Note: the PDK is modified. The flow below ran on IHP SG13G2 with a modified .lib file, in which the cells' delays, pin capacitances and power were randomly rescaled. The results are therefore not those of the original IHP SG13G2. The other PDK files (.lef, .gds, wire RC) are unchanged.

### config.mk
export PLATFORM = ihp-sg13g2
export DESIGN_NAME = exp_subtractor_serial
export DESIGN_NICKNAME = d
export VERILOG_FILES = /design/src/rtl/exp_subtractor_serial.sv
export SDC_FILE = /design/constraint.sdc
export NUM_CORES = 1
export LEC_CHECK = 0
export BUFFER_PORTS_ARGS = -buffer_cell sg13g2_buf_2
export CORE_MARGIN = 22
export CORE_UTILIZATION = 50
export DETAILED_ROUTE_END_ITERATION = 10
export GPL_ROUTABILITY_DRIVEN = 0
export GPL_TIMING_DRIVEN = 0
export LIB_FILES = /design/modified/sg13g2_stdcell_typ_1p20V_25C.lib
export PLACE_DENSITY = 0.74
export REMOVE_ABC_BUFFERS = 1
export SYNTH_ARGS = -nofsm -noshare
export SYNTH_HDL_FRONTEND = slang
export SYNTH_SLANG_ARGS = --single-unit
### constraint.sdc
create_clock -name clk -period 2.3 [get_ports clk]
set_clock_uncertainty 0.1 [all_clocks]
set_input_delay 0.46 -clock clk [delete_from_list [all_inputs] [get_ports clk]]
set_output_delay 0.46 -clock clk [all_outputs]
set_load 0.01 [all_outputs]
### src/rtl/exp_subtractor_serial.sv
// rtl/exp_subtractor_serial.sv - bit-serial LSB-first subtractor producing a-b, borrow and |a-b|
module exp_subtractor_serial #(
    parameter int WIDTH = 8
) (
    input  logic             clk,
    input  logic             rst_n,
    input  logic             start,
    input  logic [WIDTH-1:0] a,
    input  logic [WIDTH-1:0] b,
    output logic             busy,
    output logic             done,
    output logic [WIDTH-1:0] diff,
    output logic             a_lt_b,
    output logic [WIDTH-1:0] abs_diff
);
    localparam int CW = (WIDTH > 1) ? $clog2(WIDTH) : 1;

    typedef enum logic [1:0] {IDLE, SUB, ABS} state_t;

    state_t           state;
    logic [WIDTH-1:0] a_sr;
    logic [WIDTH-1:0] b_sr;
    logic [WIDTH-1:0] res_sr;
    logic             borrow_r;
    logic [CW-1:0]    cnt;

    logic ai;
    logic bi;
    logic di;
    logic borrow_next;

    // One full-subtractor stage; the borrow is carried between clocks in borrow_r.
    assign ai          = a_sr[0];
    assign bi          = b_sr[0];
    assign di          = ai ^ bi ^ borrow_r;
    assign borrow_next = (~ai & bi) | (~(ai ^ bi) & borrow_r);

    always_ff @(posedge clk or negedge rst_n) begin
        if (!rst_n) begin
            state    <= IDLE;
            a_sr     <= '0;
            b_sr     <= '0;
            res_sr   <= '0;
            borrow_r <= 1'b0;
            cnt      <= '0;
            busy     <= 1'b0;
            done     <= 1'b0;
            diff     <= '0;
            a_lt_b   <= 1'b0;
            abs_diff <= '0;
        end else begin
            case (state)
                IDLE: begin
                    done <= 1'b0;
                    if (start) begin
                        a_sr     <= a;
                        b_sr     <= b;
                        res_sr   <= '0;
                        borrow_r <= 1'b0;
                        cnt      <= '0;
                        busy     <= 1'b1;
                        state    <= SUB;
                    end
                end
                SUB: begin
                    done     <= 1'b0;
                    res_sr   <= {di, res_sr[WIDTH-1:1]};
                    a_sr     <= {1'b0, a_sr[WIDTH-1:1]};
                    b_sr     <= {1'b0, b_sr[WIDTH-1:1]};
                    borrow_r <= borrow_next;
                    cnt      <= cnt + 1'b1;
                    if (cnt == CW'(WIDTH - 1)) begin
                        state <= ABS;
                    end
                end
                ABS: begin
                    // Two's-complement negate of the wrapped result gives the magnitude.
                    diff     <= res_sr;
                    a_lt_b   <= borrow_r;
                    abs_diff <= borrow_r ? (~res_sr + 1'b1) : res_sr;
                    done     <= 1'b1;
                    busy     <= 1'b0;
                    state    <= IDLE;
                end
                default: begin
                    state <= IDLE;
                    busy  <= 1'b0;
                    done  <= 1'b0;
                end
            endcase
        end
    end
endmodule

### ihp-sg13g2_excerpts/config.mk
# Excerpt of ihp-sg13g2/config.mk
# A value set with ?= is a default, which the design's own settings replace.
export DONT_USE_CELLS += \
sg13g2_lgcp_1 \
sg13g2_sighold \
sg13g2_slgcp_1 \
sg13g2_dfrbp_2
export IO_PLACER_V ?= Metal2
export IO_PLACER_H ?= Metal3
export MIN_ROUTING_LAYER    ?= Metal2
export MAX_ROUTING_LAYER    ?= Metal5
### ihp-sg13g2_excerpts/tech.lef
# Excerpt of ihp-sg13g2/lef/sg13g2_tech.lef
LAYER Metal2
  TYPE ROUTING ;
  DIRECTION VERTICAL ;
  PITCH 0.48 ;
  WIDTH 0.20 ;
END Metal2
LAYER Metal3
  TYPE ROUTING ;
  DIRECTION HORIZONTAL ;
  PITCH 0.42 ;
  WIDTH 0.20 ;
END Metal3
LAYER Metal4
  TYPE ROUTING ;
  DIRECTION VERTICAL ;
  PITCH 0.48 ;
  WIDTH 0.20 ;
END Metal4
LAYER Metal5
  TYPE ROUTING ;
  DIRECTION HORIZONTAL ;
  PITCH 0.42 ;
  WIDTH 0.20 ;
END Metal5
# Excerpt of ihp-sg13g2/lef/sg13g2_stdcell.lef
SITE CoreSite
  CLASS CORE ;
  SIZE 0.48 BY 3.78 ;
END CoreSite
### ihp-sg13g2_excerpts/setRC.tcl
# Excerpt of ihp-sg13g2/setRC.tcl
# Resistance in kohm and capacitance in pF, per um of wire. Final timing uses extracted values instead.
set_layer_rc -layer Metal2 -resistance 2.53519E-03 -capacitance 1.69121E-04
set_layer_rc -layer Metal3 -resistance 1.54329E-03 -capacitance 1.82832E-04
set_layer_rc -layer Metal4 -resistance 6.31424E-04 -capacitance 1.66454E-04
set_layer_rc -layer Metal5 -resistance 6.84051E-04 -capacitance 8.57431E-05
set_wire_rc -signal -resistance 2.07259E-03 -capacitance 1.73072E-04
set_wire_rc -clock -resistance 2.48603E-03 -capacitance 1.44812E-04
### ihp-sg13g2_excerpts/modified/cells.lib
/* modified .lib: these are not the original PDK's values */
/* Excerpt of the modified library that the flow read. Cells: for some kinds of gate, the type with
   the most instances after synthesis of run 1. Some cells of the worst setup path after layout of
   run 1 are included. Delay tables are given for some arcs of that path, cut to the rows and
   columns near its slews and loads. Of an arc's conditions, only those that set its delay on the
   path are kept. Further tables are examples, with their first few index points only. Everything
   else is left out. */
/* /design/modified/sg13g2_stdcell_typ_1p20V_25C.lib (modified) */
library (sg13g2_stdcell_typ_1p20V_25C) {
  delay_model : table_lookup;
  capacitive_load_unit (1,pf);
  leakage_power_unit : "1pW";
  time_unit : "1ns";
  voltage_unit : "1V";
  nom_voltage : 1.2;
  power_lut_template (POWER_7x7ds1) {
    variable_1 : input_transition_time;
    variable_2 : total_output_net_capacitance;
  }
  lu_table_template (TIMING_DELAY_7x7ds1) {
    variable_1 : input_net_transition;
    variable_2 : total_output_net_capacitance;
  }
  power_lut_template (passive_POWER_7x1ds1) {
    variable_1 : input_transition_time;
  }
  cell (sg13g2_a21oi_1) {
    area : 9.072;
    cell_leakage_power : 75.5548;
    pin (Y) {
      direction : "output";
      function : "!((A1*A2)+B1)";
      max_capacitance : 0.3;
      timing () {
        related_pin : "A1";
        timing_sense : negative_unate;
        timing_type : combinational;
        cell_rise (TIMING_DELAY_7x7ds1) {
          index_1 ("0.0186, 0.0966");
          index_2 ("0.001, 0.0234");
          values ( \
            "0.0483175, 0.184064", \
            "0.0748272, 0.217497" \
          );
        }
      }
    }
    pin (A1) {
      direction : "input";
      capacitance : 0.00313448;
    }
    pin (A2) {
      direction : "input";
      capacitance : 0.00317147;
    }
    pin (B1) {
      direction : "input";
      capacitance : 0.00299342;
    }
  }
  cell (sg13g2_and2_1) {
    area : 9.072;
    cell_leakage_power : 104.584;
    pin (X) {
      direction : "output";
      function : "(A*B)";
      max_capacitance : 0.3;
      timing () {
        related_pin : "A";
        timing_sense : positive_unate;
        timing_type : combinational;
        cell_rise (TIMING_DELAY_7x7ds1) {
          index_1 ("0.0186, 0.0966, 0.174");
          index_2 ("0.001, 0.0234");
          values ( \
            "0.0987833, 0.201272", \
            "0.146746, 0.250685", \
            "0.17822, 0.283391" \
          );
        }
      }
    }
    pin (A) {
      direction : "input";
      capacitance : 0.00302565;
    }
    pin (B) {
      direction : "input";
      capacitance : 0.00301798;
    }
  }
  cell (sg13g2_buf_1) {
    area : 7.2576;
    cell_leakage_power : 80.5314;
    pin (X) {
      direction : "output";
      function : "A";
      max_capacitance : 0.3;
      timing () {
        related_pin : "A";
        timing_sense : positive_unate;
        timing_type : combinational;
        cell_rise (TIMING_DELAY_7x7ds1) {
          index_1 ("0.0186, 0.0966, 0.174, 0.3294");
          index_2 ("0.001, 0.0234, 0.039, 0.0648");
          values ( \
            "0.0770364, 0.178738, 0.246281, 0.357769", \
            "0.12861, 0.231303, 0.298956, 0.41027", \
            "0.160871, 0.264707, 0.332232, 0.443732", \
            "0.206007, 0.314191, 0.381588, 0.492585" \
          );
        }
      }
    }
    pin (A) {
      direction : "input";
      capacitance : 0.00181071;
    }
  }
  cell (sg13g2_dfrbpq_1) {
    area : 48.9888;
    cell_leakage_power : 627.935;
    pin (Q) {
      direction : "output";
      function : "IQ";
      max_capacitance : 0.3;
      timing () {
        related_pin : "CLK";
        timing_sense : non_unate;
        timing_type : rising_edge;
        cell_rise (TIMING_DELAY_7x7ds1) {
          index_1 ("0.0186, 0.0966, 0.174");
          index_2 ("0.0234, 0.039, 0.0648");
          values ( \
            "0.407663, 0.487364, 0.619605", \
            "0.477852, 0.557767, 0.689349", \
            "0.52486, 0.604755, 0.736316" \
          );
        }
      }
    }
    pin (CLK) {
      direction : "input";
      capacitance : 0.00268659;
      internal_power () {
        rise_power (passive_POWER_7x1ds1) {
          index_1 ("0.0186, 0.0966");
          values ( \
            "0.00994212, 0.00959445" \
          );
        }
      }
    }
    pin (D) {
      direction : "input";
      capacitance : 0.00137703;
    }
    pin (RESET_B) {
      direction : "input";
      capacitance : 0.00493406;
    }
    ff (IQ,IQN) {
      clear : "RESET_B'";
      clocked_on : "CLK";
      next_state : "D";
    }
  }
  cell (sg13g2_inv_1) {
    area : 5.4432;
    cell_leakage_power : 42.8422;
    pin (Y) {
      direction : "output";
      function : "!(A)";
      max_capacitance : 0.3;
      timing () {
        related_pin : "A";
        timing_sense : negative_unate;
        timing_type : combinational;
        cell_fall (TIMING_DELAY_7x7ds1) {
          index_1 ("0.174, 0.3294, 0.6408");
          index_2 ("0.001, 0.0234, 0.039");
          values ( \
            "0.074098, 0.223286, 0.288373", \
            "0.0940331, 0.298175, 0.382138", \
            "0.121372, 0.408795, 0.522561" \
          );
        }
      }
    }
    pin (A) {
      direction : "input";
      capacitance : 0.0025807;
    }
  }
  cell (sg13g2_mux2_1) {
    area : 18.144;
    cell_leakage_power : 268.51;
    pin (X) {
      direction : "output";
      function : "(!S*A0)+(S*A1)";
      max_capacitance : 0.3;
      timing () {
        related_pin : "A0";
        timing_sense : positive_unate;
        timing_type : combinational;
        cell_rise (TIMING_DELAY_7x7ds1) {
          index_1 ("0.0186, 0.0966, 0.174");
          index_2 ("0.001, 0.0234");
          values ( \
            "0.0894269, 0.169364", \
            "0.129626, 0.209939", \
            "0.156981, 0.238305" \
          );
        }
      }
    }
    pin (A0) {
      direction : "input";
      capacitance : 0.00272494;
    }
    pin (A1) {
      direction : "input";
      capacitance : 0.00282692;
    }
    pin (S) {
      direction : "input";
      capacitance : 0.0049493;
    }
  }
  cell (sg13g2_nand2_1) {
    area : 7.2576;
    cell_leakage_power : 57.6844;
    pin (Y) {
      direction : "output";
      function : "!(A*B)";
      max_capacitance : 0.3;
      timing () {
        related_pin : "B";
        timing_sense : negative_unate;
        timing_type : combinational;
        cell_rise (TIMING_DELAY_7x7ds1) {
          index_1 ("0.0966, 0.174");
          index_2 ("0.001, 0.0234, 0.039");
          values ( \
            "0.0825338, 0.210887, 0.281261", \
            "0.104182, 0.265598, 0.343576" \
          );
        }
      }
      internal_power () {
        related_pin : "B";
        rise_power (POWER_7x7ds1) {
          index_1 ("0.0186, 0.0966");
          index_2 ("0.001, 0.0234");
          values ( \
            "0.00199488, 0.00214576", \
            "0.00183887, 0.00200654" \
          );
        }
      }
    }
    pin (A) {
      direction : "input";
      capacitance : 0.00245304;
    }
    pin (B) {
      direction : "input";
      capacitance : 0.0025314;
    }
  }
  cell (sg13g2_nor2_1) {
    area : 7.2576;
    cell_leakage_power : 58.8757;
    pin (Y) {
      direction : "output";
      function : "!(A+B)";
      max_capacitance : 0.3;
      timing () {
        related_pin : "A";
        timing_sense : negative_unate;
        timing_type : combinational;
        cell_rise (TIMING_DELAY_7x7ds1) {
          index_1 ("0.0186, 0.0966, 0.174");
          index_2 ("0.001, 0.0234");
          values ( \
            "0.0650192, 0.268021", \
            "0.101696, 0.316262", \
            "0.121625, 0.358354" \
          );
        }
      }
    }
    pin (A) {
      direction : "input";
      capacitance : 0.00279743;
    }
    pin (B) {
      direction : "input";
      capacitance : 0.00268554;
    }
  }
  cell (sg13g2_o21ai_1) {
    area : 9.072;
    cell_leakage_power : 96.2464;
    pin (Y) {
      direction : "output";
      function : "!((A1+A2)*B1)";
      max_capacitance : 0.3;
      timing () {
        related_pin : "B1";
        timing_sense : negative_unate;
        timing_type : combinational;
        when : "(!A1 * A2)";
        cell_rise (TIMING_DELAY_7x7ds1) {
          index_1 ("0.0966, 0.174");
          index_2 ("0.001, 0.0234, 0.039");
          values ( \
            "0.093985, 0.276841, 0.37728", \
            "0.117523, 0.344886, 0.453552" \
          );
        }
      }
      internal_power () {
        related_pin : "B1";
        rise_power (POWER_7x7ds1) {
          index_1 ("0.0186, 0.0966, 0.174");
          index_2 ("0.001, 0.0234");
          values ( \
            "0.00150174, 0.00195714", \
            "0.00136574, 0.00174785", \
            "0.00149723, 0.00161957" \
          );
        }
      }
    }
    pin (A1) {
      direction : "input";
      capacitance : 0.00313554;
    }
    pin (A2) {
      direction : "input";
      capacitance : 0.00310676;
    }
    pin (B1) {
      direction : "input";
      capacitance : 0.00298496;
    }
  }
  cell (sg13g2_or2_1) {
    area : 9.072;
    cell_leakage_power : 145.917;
    pin (X) {
      direction : "output";
      function : "(A+B)";
      max_capacitance : 0.3;
      timing () {
        related_pin : "A";
        timing_sense : positive_unate;
        timing_type : combinational;
        cell_rise (TIMING_DELAY_7x7ds1) {
          index_1 ("0.0186, 0.0966, 0.174");
          index_2 ("0.001, 0.0234, 0.039");
          values ( \
            "0.0896231, 0.194522, 0.263581", \
            "0.148713, 0.254445, 0.323587", \
            "0.18682, 0.293934, 0.363011" \
          );
        }
      }
    }
    pin (A) {
      direction : "input";
      capacitance : 0.00237;
    }
    pin (B) {
      direction : "input";
      capacitance : 0.00220524;
    }
  }
  cell (sg13g2_xor2_1) {
    area : 14.5152;
    cell_leakage_power : 110.89;
    pin (X) {
      direction : "output";
      function : "(A^B)";
      max_capacitance : 0.3;
      timing () {
        related_pin : "A";
        timing_sense : non_unate;
        timing_type : combinational;
        cell_rise (TIMING_DELAY_7x7ds1) {
          index_1 ("0.0186, 0.0966");
          index_2 ("0.001, 0.0234");
          values ( \
            "0.109818, 0.356547", \
            "0.163325, 0.418444" \
          );
        }
      }
    }
    pin (A) {
      direction : "input";
      capacitance : 0.00453876;
    }
    pin (B) {
      direction : "input";
      capacitance : 0.00405713;
    }
  }
}
The following results are with the modified .lib, not the original.
* After elaboration in Yosys (flattened, before gate mapping) *
Cells that the tools add are included.

storage, ports and cells
  word-level logic and storage cells = 49
  flip-flop bits (word level) = 49
  output and inout port bits = 19
  bits of input ports = 19

cells by class
  bitwise gates (word level) = 9
  equality and inequality tests = 5
  $add $sub $neg = 2
  reductions and logical operators = 5
  muxes and demuxes = 17

operator list
  operator                                              number
  case mux 8 bit (2 select lines)                       3
  2-to-1 mux 8 bit                                      4
  adder 8 x 1 -> 8 bit (second input constant)          1
  NOT 8 bit                                             1
  case mux 3 bit (2 select lines)                       1
  AND reduction 2 bit                                   3
  2-to-1 mux 2 bit                                      2
  inequality test 2 bit (second input constant)         2
  case mux 1 bit (2 select lines)                       2
  case mux 2 bit (2 select lines)                       1
  adder 3 x 1 -> 3 bit (second input constant)          1
  equality test 3 bit (second input constant)           1
  2-to-1 mux 1 bit                                      3
  2-to-1 mux 3 bit                                      1
  NOT 1 bit                                             3
  bitwise AND 1 bit                                     2
  equality test 2 x 1 -> 1 bit (second input constant)  1
  equality test 2 bit (second input constant)           1
  logical NOT 2 bit                                     1
  nonzero test 2 bit                                    1
  XOR 1 bit                                             2
  bitwise OR 1 bit                                      1

* Logic depth before layout (Yosys ltp) *
Gate-level depths: netlist of run 1.

  word-level depth = 5
  mapped depth = 7
  gate-level depth less buffers = 4

* Worst setup path after synthesis of run 1 *
Ideal clock, no wire load.

  kind = register to register
  start point = register res_sr[2]
  end point = register abs_diff[6]
  clock period less this slack = 1.776 ns
  required time = 1.933 ns
  arrival time = 1.409 ns
  path buffers = 0
  path slack = 0.524 ns
  stages on the path, launching flop included = 5
  setup time = 0.267 ns
  cell sequence = dfrbpq_1 -> or4_2 -> o21ai_1 -> xor2_1 -> o21ai_1

between the ends
  cells in the longest elaborated chain, start to end = 3

ends and longest elaborated chain
  element                 RTL line  text
  start, declared         23        logic [WIDTH-1:0] res_sr;
  start signal, assigned  67        res_sr <= {di, res_sr[WIDTH-1:1]};
  NOT 8 bit               80        abs_diff <= borrow_r ? (~res_sr + 1'b1) : res_sr;
  adder 8 x 1 -> 8 bit    80
  2-to-1 mux 8 bit        80
  end signal, assigned    80
  end, declared           14        output logic [WIDTH-1:0] abs_diff

No other way between the ends.
A chain may end at the register's enable or synchronous reset.

* Final worst setup path of run 1 *
  start point = register state[0]
  end point = register abs_diff[5]

between the ends
  cells in the longest elaborated chain, start to end = 1

ends and longest elaborated chain
  element                 RTL line  text
  start, declared         20        state_t state;
  start signal, assigned  40        state <= IDLE;
  start signal, assigned  62        state <= SUB;
  start signal, assigned  73        state <= ABS;
  equality test 2 bit     52        case (state)

No other way between the ends.

* The excerpt's cells in the synthesized netlist of run 1 *
cells by type
  cell                           number  total area (µm²)
  dfrbpq_1                       48      2351.5
  o21ai_1                        30      272.2
  nand2_1                        30      217.7
  a21oi_1                        16      145.2
  and2_1                         14      127.0
  inv_1                          14      76.2
  buf_1                          12      87.1
  mux2_1                         9       163.3
  xor2_1                         7       101.6
  nor2_1                         4       29.0
  or2_1                          2       18.1
  types not in the excerpt (11)  29      338.8
  total                          215     3927.7

* Slew, load and delay along the final worst setup path of run 1 *
With extracted wires. A load is pins plus wire; the timer also models wire resistance, so a delay can differ from the table's value at that load.

start of the path
  kind = register to register
  launch clock arrival = 0.3618 ns

arcs
  cell      arc       edges         wire delay to the input (ns)  input transition (ns)  fanout  load capacitance (pF)  cell delay (ns)  output arrival (ns)
  dfrbpq_1  CLK -> Q  rise -> rise  0.0000                        0.0690                 7       0.0336                 0.5050           0.8668
  inv_1     A -> Y    rise -> fall  0.0001                        0.2607                 4       0.0132                 0.1828           1.0497
  nand2_1   B -> Y    fall -> rise  0.0000                        0.1335                 2       0.0089                 0.1438           1.1936
  buf_1     A -> X    rise -> rise  0.0002                        0.1067                 5       0.0298                 0.2629           1.4566
  buf_1     A -> X    rise -> rise  0.0003                        0.1976                 8       0.0375                 0.3329           1.7898
  nand2_1   B -> Y    rise -> fall  0.0007                        0.2460                 1       0.0050                 0.1692           1.9597
  o21ai_1   B1 -> Y   fall -> rise  0.0001                        0.1041                 1       0.0016                 0.1011           2.0609

end of the path
  arrival time = 2.0609 ns
  required time = 2.2993 ns
  path slack = 0.2384 ns

The following results are with the modified .lib, not the original.
==> results of run 1 <==
==> kinds of logic (layout without fill, tap and decap cells) <==
kind of cell | count (synthesis) | after routing | share of synthesized area [%]
AND/OR/NAND/NOR | 60 | 60 | 12.6
AO/OA/AOI/OAI | 59 | 59 | 14.3
flip-flops | 48 | 48 | 59.9
buffers and inverters | 29 | 86 | 5.27
multiplexers | 10 | 10 | 4.67
XOR/XNOR | 9 | 9 | 3.33
==> worst max path at each step <==
stage,startpoint,to,slack (ns)
floorplan,state[0],a_sr[0],0.24
finish,state[0],abs_diff[5],0.24
global route,state[0],b_sr[6],0.005
detailed placement,start,b_sr[4],0.04
CTS,state[0],b_sr[3],0.09
global placement,state[0],b_sr[5],-0.35
==> critical path, stage by stage, from the launching register on <==
cell and delay [ns]:
sg13g2_dfrbpq_1 0.51, sg13g2_inv_1 0.18, sg13g2_nand2_1 0.14, sg13g2_buf_1 0.26, sg13g2_buf_1 0.33, sg13g2_nand2_1 0.17
sg13g2_o21ai_1 0.10
==> per-layer routing <==
metal	vias to the layer above	GRT usage (%)	part of all wire, %
Metal5	-	0	0
Metal4	0	0	1.3
Metal3	14	8.53	46
Metal2	698	13.1	53
Metal1	870	-	-
==> registers in the layout, indices dropped and copies added (netlist names), 2 cells and up <==
name	cells
state	2
res_sr	8
b_sr	8
cnt	3
abs_diff	7
a_sr	8
diff	8
==> power by group through the flow <==
stage / clock network [W] / logic (W) / registers [W]
after detailed placement: 0 / 0.000672 / 0.00158
final: 0.000312 / 0.000663 / 0.00156
after floorplan: 0 / 0.000388 / 0.00157
after global routing: 0.000356 / 0.000759 / 0.00159
after CTS: 0.000324 / 0.000672 / 0.00156
after global placement: 0 / 0.000593 / 0.00158
==> layout by cell type, fill, tap and decap left out, types with 12 or more instances in the layout <==
| cell type | synthesis | layout |
|---|---|---|
| sg13g2_buf_1 | 12 | 24 |
| sg13g2_a22oi_1 | 12 | 12 |
| sg13g2_buf_2 | 0 | 39 |
| sg13g2_nand2_1 | 30 | 30 |
| sg13g2_a21oi_1 | 16 | 16 |
| sg13g2_and2_1 | 14 | 14 |
| sg13g2_dfrbpq_1 | 48 | 48 |
| sg13g2_inv_1 | 14 | 14 |
| sg13g2_o21ai_1 | 30 | 30 |
==> cell type report <==
type	instances	area share, %
Inverter	14	1.71
Timing Repair Buffer	63	11.8
Sequential cell	48	52.8
Clock buffer	9	2.93
Multi-Input combinational cell	138	30.7
==> through the flow <==
| step | util [%] | power, W | hold slack (ns) | area [um2] | instances |
|---|---|---|---|---|---|
| after floorplan | - | 0.00196 | 0.404 | 3800 | 200 |
| after global placement | 53.8 | 0.00218 | 0.370 | 4130 | 237 |
| after detailed placement | 56.3 | 0.00225 | 0.395 | 4320 | 263 |
| after CTS | 58.0 | 0.00256 | 0.260 | 4450 | 272 |
| after global routing | 58.0 | 0.00270 | 0.268 | 4460 | 272 |
| final | 58.0 | 0.00253 | 0.275 | 4460 | 272 |
==> report_table.html, run 1 <==
<table>
<tr><th>Metric</th><th>Value</th></tr>
<tr><th colspan="2">Die</th></tr>
<tr><td>Row count</td><td>23</td></tr>
<tr><td>I/O pin count</td><td>38</td></tr>
<tr><td>Die height</td><td>133 um</td></tr>
<tr><td># Taps</td><td>0</td></tr>
<tr><td>Effective utilization at floorplan</td><td>51.2%</td></tr>
<tr><td>Die outline area</td><td>17,600 um2</td></tr>
<tr><td>CORE AREA</td><td>7680 um2</td></tr>
<tr><td>Die X-Extent</td><td>133 um</td></tr>
<tr><th colspan="2">Outcome</th></tr>
<tr><td>Run status</td><td>finished clean</td></tr>
<tr><th colspan="2">STA</th></tr>
<tr><td>Max Clk Rate</td><td>485 MHz</td></tr>
<tr><td>Final hold viol count</td><td>0</td></tr>
<tr><td>Period utilisation layout</td><td>89.6%</td></tr>
<tr><td>Max-slew headroom at the worst pin</td><td>85.5%</td></tr>
<tr><td>RSZ-0062 raised after global routing</td><td>no</td></tr>
<tr><td>Minimum period implied by the final worst setup slack</td><td>2.06 ns</td></tr>
<tr><td>Worst Max-Slew Pin Slew</td><td>0.363 ns</td></tr>
<tr><td>Max-fanout violation count</td><td>0</td></tr>
<tr><td>Final Setup Violations</td><td>0</td></tr>
<tr><td>Max-slew violation count</td><td>0</td></tr>
<tr><td>Sum of negative setup slack</td><td>0 ns</td></tr>
<tr><td>Final Worst Setup Slack</td><td>0.238 ns</td></tr>
<tr><th colspan="2">Cells and area</th></tr>
<tr><td>Area grow syn2layout</td><td>13.4%</td></tr>
<tr><td>N_diodes</td><td>0</td></tr>
<tr><td>Area of all sequential standard cells</td><td>2350 um2</td></tr>
<tr><td>Fraction of layout instances using a drive strength above 1</td><td>18.4%</td></tr>
<tr><td># nets final</td><td>293</td></tr>
<tr><td>Number of fill cells in the layout</td><td>419</td></tr>
<tr><td>Area used by multi-input combinational logic</td><td>1370 um2</td></tr>
<tr><th colspan="2">Power</th></tr>
<tr><td>Sequential power share</td><td>61.5%</td></tr>
<tr><td>Net load switching power</td><td>0.000668 W</td></tr>
<tr><td>Power density of the placed cells</td><td>569 nW/um2</td></tr>
<tr><td>Net switching fraction of the power</td><td>26.3%</td></tr>
<tr><td>Internal portion of total power</td><td>0.00187 W</td></tr>
<tr><td>Maximum vdd drop</td><td>0.00466 V</td></tr>
<tr><td>Static leakage</td><td>262 nW</td></tr>
<tr><td>Share of power burned in the clock network</td><td>12.3%</td></tr>
<tr><td>Fraction of power consumed by combinational cells</td><td>26.1%</td></tr>
<tr><th colspan="2">GRT</th></tr>
<tr><td>Overflow left after global routing</td><td>0</td></tr>
<tr><td>GRT Util Overall</td><td>5.28%</td></tr>
<tr><td>Via count of the first global-routing pass</td><td>1,653</td></tr>
<tr><td>Maximum number of pins on one net before global-route repair</td><td>9</td></tr>
<tr><td>First-pass GRT wire length</td><td>10.3 mm</td></tr>
<tr><td>Antenna violations before repair</td><td>0</td></tr>
<tr><th colspan="2">Synth</th></tr>
<tr><td>Netlist area before placement</td><td>3930 um2</td></tr>
<tr><td>Yosys warns</td><td>1</td></tr>
<tr><td>Cell count after synthesis</td><td>215</td></tr>
<tr><td>Proportion of synthesized chip area in sequential cells</td><td>59.9%</td></tr>
<tr><td>Synth area leader</td><td>sg13g2_dfrbpq_1</td></tr>
<tr><td>Average cell area after synthesis</td><td>18.3 um2</td></tr>
<tr><td>Distinct cell type count of the synthesized netlist</td><td>22</td></tr>
<tr><td>Commonest register cell after synthesis</td><td>sg13g2_dfrbpq_1</td></tr>
<tr><td>Area share of the largest cell type after synthesis</td><td>59.9%</td></tr>
<tr><td>Number of storage elements in the synthesis netlist</td><td>48</td></tr>
<tr><td>Ranking of synthesized cells by instance count</td><td>48 x sg13g2_dfrbpq_1, 30 x sg13g2_nand2_1, 30 x sg13g2_o21ai_1</td></tr>
<tr><td>Most frequent cell after synthesis</td><td>sg13g2_dfrbpq_1</td></tr>
<tr><td>Largest cells by area after synthesis</td><td>sg13g2_dfrbpq_1 60%, sg13g2_o21ai_1 6.9%, sg13g2_nand2_1 5.5%</td></tr>
<tr><th colspan="2">Clock tree</th></tr>
<tr><td>Total of hold buffers inserted after clock tree synthesis</td><td>0</td></tr>
<tr><td>TritonCTS clock tree</td><td>built</td></tr>
<tr><td>Post-CTS setup buffers</td><td>0</td></tr>
<tr><td>Clock-pin slew on the worst setup and hold paths</td><td>0.07 ns</td></tr>
<tr><td>Total number of H-tree levels</td><td>3</td></tr>
<tr><td>Cells resized by post-CTS repair</td><td>0</td></tr>
<tr><td>Cell chosen for the clock root</td><td>sg13g2_buf_4</td></tr>
<tr><td>Sink Count</td><td>48</td></tr>
<tr><td>Clock tree buffer depth</td><td>2</td></tr>
<tr><td>Number of buffers added by the clock tree synthesis step</td><td>9</td></tr>
<tr><td>Worst-Skew Late Latency</td><td>0.36 ns</td></tr>
<tr><th colspan="2">Detailed routing</th></tr>
<tr><td>DRC violations left</td><td>0</td></tr>
<tr><td>Detailed-routed wire length on Metal3</td><td>3.01 mm</td></tr>
<tr><td>Average wire per cell in the routed design</td><td>24.0 um</td></tr>
<tr><td>Count of vias placed by the detailed router</td><td>1,582</td></tr>
<tr><td>Violation count after the first detailed-route iteration</td><td>47</td></tr>
<tr><td>Total Wirelength</td><td>6.52 mm</td></tr>
<tr><td>Post-route antenna net violation count</td><td>0</td></tr>
<tr><td>Detailed Routing Iterations Pass 1</td><td>4</td></tr>
<tr><td>Routed Metal2 length</td><td>3.43 mm</td></tr>
<tr><td>Routed length on Metal4</td><td>83 um</td></tr>
<tr><td>DR vias/cell</td><td>5.82</td></tr>
<tr><th colspan="2">Worst setup path</th></tr>
<tr><td>Reg2reg end</td><td>abs_diff[5]</td></tr>
<tr><td>Launch point of the worst reg-to-reg path</td><td>state[0]</td></tr>
<tr><td>CP max FO</td><td>8</td></tr>
<tr><td>Data required time of the worst path</td><td>2.30 ns</td></tr>
<tr><td>Data arrival time of the critical path</td><td>2.06 ns</td></tr>
<tr><td>Critical path class</td><td>reg -&gt; reg</td></tr>
<tr><td>Setup slack, reg-to-reg</td><td>0.24 ns</td></tr>
<tr><td>Category of the worst setup path capture point</td><td>flip-flop</td></tr>
<tr><td>Number of cells traversed by the worst register-to-register path</td><td>6</td></tr>
<tr><td>Startpoint types</td><td>flip-flop</td></tr>
<tr><th colspan="2">Job</th></tr>
<tr><td>Number of max-cap violations</td><td>0</td></tr>
<tr><th colspan="2">Min path</th></tr>
<tr><td>Worst Min Path Start</td><td>start</td></tr>
<tr><td>Endpoint with the worst hold slack</td><td>busy</td></tr>
<tr><td>Type of the worst min-delay path</td><td>in -&gt; reg</td></tr>
<tr><td>Worst Hold Path Cells</td><td>3</td></tr>
<tr><th colspan="2">Place</th></tr>
<tr><td>IO buf count</td><td>37</td></tr>
<tr><td>Detailed Place HPWL</td><td>4.99 mm</td></tr>
<tr><td>Post-placement setup slack</td><td>0.0415 ns</td></tr>
</table>
No activity file was read; power rests on OpenSTA's default activity.
==> inputs of run 2 (changes only) <==
ABC_AREA = 1   (was unset)
clock period = 2 ns   (was 2.3 ns; I/O delays follow)
The following results are with the modified .lib, not the original.
==> run 2 against run 1 <==
Compared with the run above: critical path depth grew 2; core utilization up 2.4 points; count of clock-buffer cells in the layout did not move; first-iteration DRC count is 77% higher; flip-flop and latch count is the same; largest power group unchanged.
==> report_table.html, run 2 <==
<table>
<tr><th>Metric</th><th>Value</th></tr>
<tr><th colspan="2">Worst setup path</th></tr>
<tr><td>Number of cells traversed by the worst register-to-register path</td><td>8</td></tr>
<tr><td>Maximum cell stage delay along the critical path</td><td>0.36 ns</td></tr>
<tr><td>Critical path buffers and inverters</td><td>4</td></tr>
<tr><td>Startpoint types</td><td>flip-flop</td></tr>
<tr><td>Critical path's slowest cell</td><td>sg13g2_dfrbpq_1</td></tr>
<tr><td>Worst path most repeated cell</td><td>sg13g2_buf_1</td></tr>
<tr><td>Category of the worst setup path capture point</td><td>flip-flop</td></tr>
<tr><td>Setup slack, reg-to-reg</td><td>0.12 ns</td></tr>
<tr><td>Data arrival time of the critical path</td><td>1.91 ns</td></tr>
<tr><td>CP cell instances</td><td>buf_1 -&gt; nor2_2 -&gt; buf_8 -&gt; inv_4 -&gt; buf_1 -&gt; nor2b_1 -&gt; nand3_1 -&gt; nand2_2</td></tr>
<tr><td>CP max FO</td><td>8</td></tr>
<tr><td>Critical path class</td><td>reg -&gt; reg</td></tr>
<tr><td>Delay-heaviest family, CP</td><td>simple AND/OR/NAND/NOR gates</td></tr>
<tr><td>Data required time of the worst path</td><td>2.03 ns</td></tr>
<tr><td>Launch point of the worst reg-to-reg path</td><td>state[0]</td></tr>
<tr><td>Reg2reg end</td><td>abs_diff[7]</td></tr>
<tr><th colspan="2">Place</th></tr>
<tr><td>Post-Place Cells</td><td>288</td></tr>
<tr><td>IO buf count</td><td>37</td></tr>
<tr><td>Placed inst area</td><td>4380 um2</td></tr>
<tr><td>Detailed Place HPWL</td><td>5.14 mm</td></tr>
<tr><td>Post-placement setup slack</td><td>-0.770 ns</td></tr>
<tr><th colspan="2">Detailed routing</th></tr>
<tr><td>Average wire per cell in the routed design</td><td>22.4 um</td></tr>
<tr><td>Total Wirelength</td><td>6.81 mm</td></tr>
<tr><td>DR vias/cell</td><td>5.62</td></tr>
<tr><td>Violation count after the first detailed-route iteration</td><td>83</td></tr>
<tr><td>Count of vias placed by the detailed router</td><td>1,707</td></tr>
<tr><td>Detailed Routing Iterations Pass 1</td><td>4</td></tr>
<tr><td>Routed Metal2 length</td><td>3.67 mm</td></tr>
<tr><td>Post-route antenna net violation count</td><td>0</td></tr>
<tr><td>Detailed-routed wire length on Metal3</td><td>3.05 mm</td></tr>
<tr><td>DRC violations left</td><td>0</td></tr>
<tr><td>Routed length on Metal4</td><td>91 um</td></tr>
<tr><th colspan="2">Clock tree</th></tr>
<tr><td>Total number of H-tree levels</td><td>3</td></tr>
<tr><td>Clock-pin slew on the worst setup and hold paths</td><td>0.07 ns</td></tr>
<tr><td>Sink Count</td><td>48</td></tr>
<tr><td>Cell chosen for the clock root</td><td>sg13g2_buf_4</td></tr>
<tr><td>Worst-Skew Late Latency</td><td>0.37 ns</td></tr>
<tr><td>Clock tree buffer depth</td><td>2</td></tr>
<tr><td>Number of buffers added by the clock tree synthesis step</td><td>9</td></tr>
<tr><td>Total of hold buffers inserted after clock tree synthesis</td><td>0</td></tr>
<tr><td>TritonCTS clock tree</td><td>built</td></tr>
<tr><th colspan="2">Synth</th></tr>
<tr><td>Most frequent cell after synthesis</td><td>sg13g2_dfrbpq_1</td></tr>
<tr><td>Cell count after synthesis</td><td>236</td></tr>
<tr><td>Area fraction in compound gates after synthesis</td><td>16.1%</td></tr>
<tr><td>Combinational family with the most area after synthesis</td><td>compound AO/OA/AOI/OAI gates</td></tr>
<tr><td>Average cell area after synthesis</td><td>16.8 um2</td></tr>
<tr><td>Xor and xnor area share after synthesis</td><td>0.366%</td></tr>
<tr><td>Netlist area before placement</td><td>3970 um2</td></tr>
<tr><td>Proportion of synthesized chip area in sequential cells</td><td>59.2%</td></tr>
<tr><td>Commonest register cell after synthesis</td><td>sg13g2_dfrbpq_1</td></tr>
<tr><td>Distinct cell type count of the synthesized netlist</td><td>26</td></tr>
<tr><td>Ranking of synthesized cells by instance count</td><td>48 x sg13g2_dfrbpq_1, 41 x sg13g2_a21oi_1, 29 x sg13g2_inv_1</td></tr>
<tr><td>Share of cell area taken by muxes after synthesis</td><td>0.914%</td></tr>
<tr><td>Area share of the largest cell type after synthesis</td><td>59.2%</td></tr>
<tr><td>Yosys warns</td><td>1</td></tr>
<tr><td>Number of storage elements in the synthesis netlist</td><td>48</td></tr>
<tr><td>Largest cells by area after synthesis</td><td>sg13g2_dfrbpq_1 59%, sg13g2_a21oi_1 9.4%, sg13g2_nor2_1 4.6%</td></tr>
<tr><td>Synth area leader</td><td>sg13g2_dfrbpq_1</td></tr>
<tr><td>Area fraction in and, or, nand and nor cells after synthesis</td><td>15.8%</td></tr>
<tr><th colspan="2">Power</th></tr>
<tr><td>Net load switching power</td><td>0.000885 W</td></tr>
<tr><td>Share of power burned in the clock network</td><td>11.5%</td></tr>
<tr><td>Maximum vdd drop</td><td>0.00481 V</td></tr>
<tr><td>Sequential power share</td><td>57.8%</td></tr>
<tr><td>Internal portion of total power</td><td>0.00228 W</td></tr>
<tr><td>Static leakage</td><td>248 nW</td></tr>
<tr><td>Net switching fraction of the power</td><td>28.0%</td></tr>
<tr><td>Fraction of power consumed by combinational cells</td><td>30.7%</td></tr>
<tr><td>Power density of the placed cells</td><td>677 nW/um2</td></tr>
<tr><td>Power consumption</td><td>0.00316 W</td></tr>
<tr><th colspan="2">Cells and area</th></tr>
<tr><td>Area used by multi-input combinational logic</td><td>1320 um2</td></tr>
<tr><td>Post-route non-filler standard cell count</td><td>304</td></tr>
<tr><td># nets final</td><td>325</td></tr>
<tr><td>Fraction of layout instances using a drive strength above 1</td><td>22.0%</td></tr>
<tr><td>Area of all sequential standard cells</td><td>2350 um2</td></tr>
<tr><td>N_diodes</td><td>0</td></tr>
<tr><td>Number of fill cells in the layout</td><td>427</td></tr>
<tr><td>Highest-count cells in the layout ignoring fill and taps</td><td>47 x sg13g2_dfrbpq_1, 41 x sg13g2_a21oi_1, 38 x sg13g2_buf_2</td></tr>
<tr><td>Most frequent standard cell in the layout excluding fill and tap cells</td><td>sg13g2_dfrbpq_1</td></tr>
<tr><td>Final std cell area, no fill</td><td>4670 um2</td></tr>
<tr><td>Area grow syn2layout</td><td>17.5%</td></tr>
<tr><th colspan="2">Die</th></tr>
<tr><td>CORE AREA</td><td>7720 um2</td></tr>
<tr><td>I/O pin count</td><td>38</td></tr>
<tr><td>Die height</td><td>133 um</td></tr>
<tr><td>Die outline area</td><td>17,700 um2</td></tr>
<tr><td>Die X-Extent</td><td>133 um</td></tr>
<tr><td>Effective utilization at floorplan</td><td>51.4%</td></tr>
<tr><td># Taps</td><td>0</td></tr>
<tr><td>Row count</td><td>23</td></tr>
<tr><th colspan="2">Job</th></tr>
<tr><td>Number of max-cap violations</td><td>0</td></tr>
<tr><th colspan="2">Min path</th></tr>
<tr><td>Endpoint with the worst hold slack</td><td>a_sr[0]</td></tr>
<tr><td>Type of the worst min-delay path</td><td>in -&gt; reg</td></tr>
<tr><td>Worst Min Path Start</td><td>a[0]</td></tr>
<tr><td>Worst Hold Path Cells</td><td>3</td></tr>
<tr><th colspan="2">STA</th></tr>
<tr><td>Max-slew headroom at the worst pin</td><td>85.6%</td></tr>
<tr><td>Max-fanout violation count</td><td>0</td></tr>
<tr><td>Final Worst Setup Slack</td><td>0.119 ns</td></tr>
<tr><td>Worst Hold Margin</td><td>0.219 ns</td></tr>
<tr><td>Worst Max-Slew Pin Slew</td><td>0.360 ns</td></tr>
<tr><td>Period utilisation layout</td><td>94.0%</td></tr>
<tr><td>Final Setup Violations</td><td>0</td></tr>
<tr><td>Max Clk Rate</td><td>532 MHz</td></tr>
<tr><td>RSZ-0062 raised after global routing</td><td>no</td></tr>
<tr><td>Final hold viol count</td><td>0</td></tr>
<tr><td>Max-slew violation count</td><td>0</td></tr>
<tr><td>Minimum period implied by the final worst setup slack</td><td>1.88 ns</td></tr>
<tr><th colspan="2">GRT</th></tr>
<tr><td>Overflow left after global routing</td><td>0</td></tr>
<tr><td>First-pass GRT wire length</td><td>10.8 mm</td></tr>
<tr><td>Via count of the first global-routing pass</td><td>1,764</td></tr>
<tr><td>Antenna violations before repair</td><td>0</td></tr>
<tr><td>Maximum number of pins on one net before global-route repair</td><td>9</td></tr>
<tr><td>GRT Util Overall</td><td>5.42%</td></tr>
<tr><th colspan="2">Outcome</th></tr>
<tr><td>Run status</td><td>finished clean</td></tr>
</table>
==> run 2: cell count changes after synthesis, moves of 4 or more <==
cell / change
sg13g2_buf_2: +6
sg13g2_nor2_1: +21
sg13g2_and2_1: -14
sg13g2_buf_1: -9
sg13g2_a21oi_1: +25
sg13g2_o21ai_1: -23
sg13g2_xor2_1: -6
sg13g2_nand2_1: -12
sg13g2_nor2b_1: +13
sg13g2_nand3_1: +5
sg13g2_mux2_1: -7
sg13g2_inv_1: +15
sg13g2_nor2_2: +4
==> run 2: kinds of logic (layout without fill, tap and decap cells) <==
family / Yosys count / count (layout)
xor gates and xnor gates: 1 / 1
AOI/OAI and AO/OA: 66 / 66
buffers and inverters: 44 / 112
and+or+nand+nor: 75 / 75
muxes: 2 / 2
DFF: 48 / 48
==> run 2: cell type report <==
type | instances | area share (%)
repair buffers | 70 | 14.4
inverters | 33 | 4.12
multi-input cells | 144 | 28.3
clock buffers | 9 | 2.80
flip-flops and latches | 48 | 50.4
==> run 2: through the flow <==
| step | utilization, % | TNS [ns] |
|---|---|---|
| 2_1_floorplan | - | -7.11 |
| 3_3_place_gp | 54.3 | -22.34 |
| 3_5_place_dp | 56.8 | -8.92 |
| 4_1_cts | 59.7 | 0 |
| 5_1_grt | 60.4 | 0 |
| 6_report | 60.4 | 0 |
==> run 2: worst register-to-register path, stage by stage (launching register included) <==
cell             delay, ns
sg13g2_dfrbpq_1       0.36
sg13g2_buf_1          0.14
sg13g2_nor2_2         0.15
sg13g2_buf_8          0.18
sg13g2_inv_4          0.04
sg13g2_buf_1          0.20
sg13g2_nor2b_1        0.18
sg13g2_nand3_1        0.20
sg13g2_nand2_2        0.10
==> run 2: power by group through the flow <==
stage	Sequential [W]	Clock (W)	Combinational, W
3_3_place_gp	0.00184	0	0.000789
2_1_floorplan	0.00184	0	0.000514
3_5_place_dp	0.00185	0	0.000859
4_1_cts	0.00183	0.000377	0.000926
6_report	0.00183	0.000365	0.000969
5_1_grt	0.00185	0.000410	0.00109
==> run 2: how the worst max path moves through the flow <==
stage              from          end  slack, ns  depth (start not counted)
2_1_floorplan  state[0]     state[1]      -0.46                          4
3_3_place_gp   state[0]     state[1]      -1.14                          4
3_5_place_dp      start       cnt[1]      -0.77                         12
4_1_cts        state[0]      a_sr[7]       0.01                          9
5_1_grt        state[0]       cnt[1]      0.004                         11
6_report       state[0]  abs_diff[7]       0.12                          8
==> run 2: per-layer routing <==
metal   up-vias  part of all wire, %  global-route usage (%)
Metal1      954                    -                       -
Metal2      737                   54                    13.1
Metal3       16                   45                    9.06
Metal4        0                  1.3                       0
Metal5        -                    0                       0
==> run 2: timing repair <==
action                                  4_1_cts  5_1_grt
pin swaps                                     3        3
endpoints found under the setup margin       25       11
setup buffers                                 4        3
gates cloned                                  0        0
gates resized for setup                      15        4
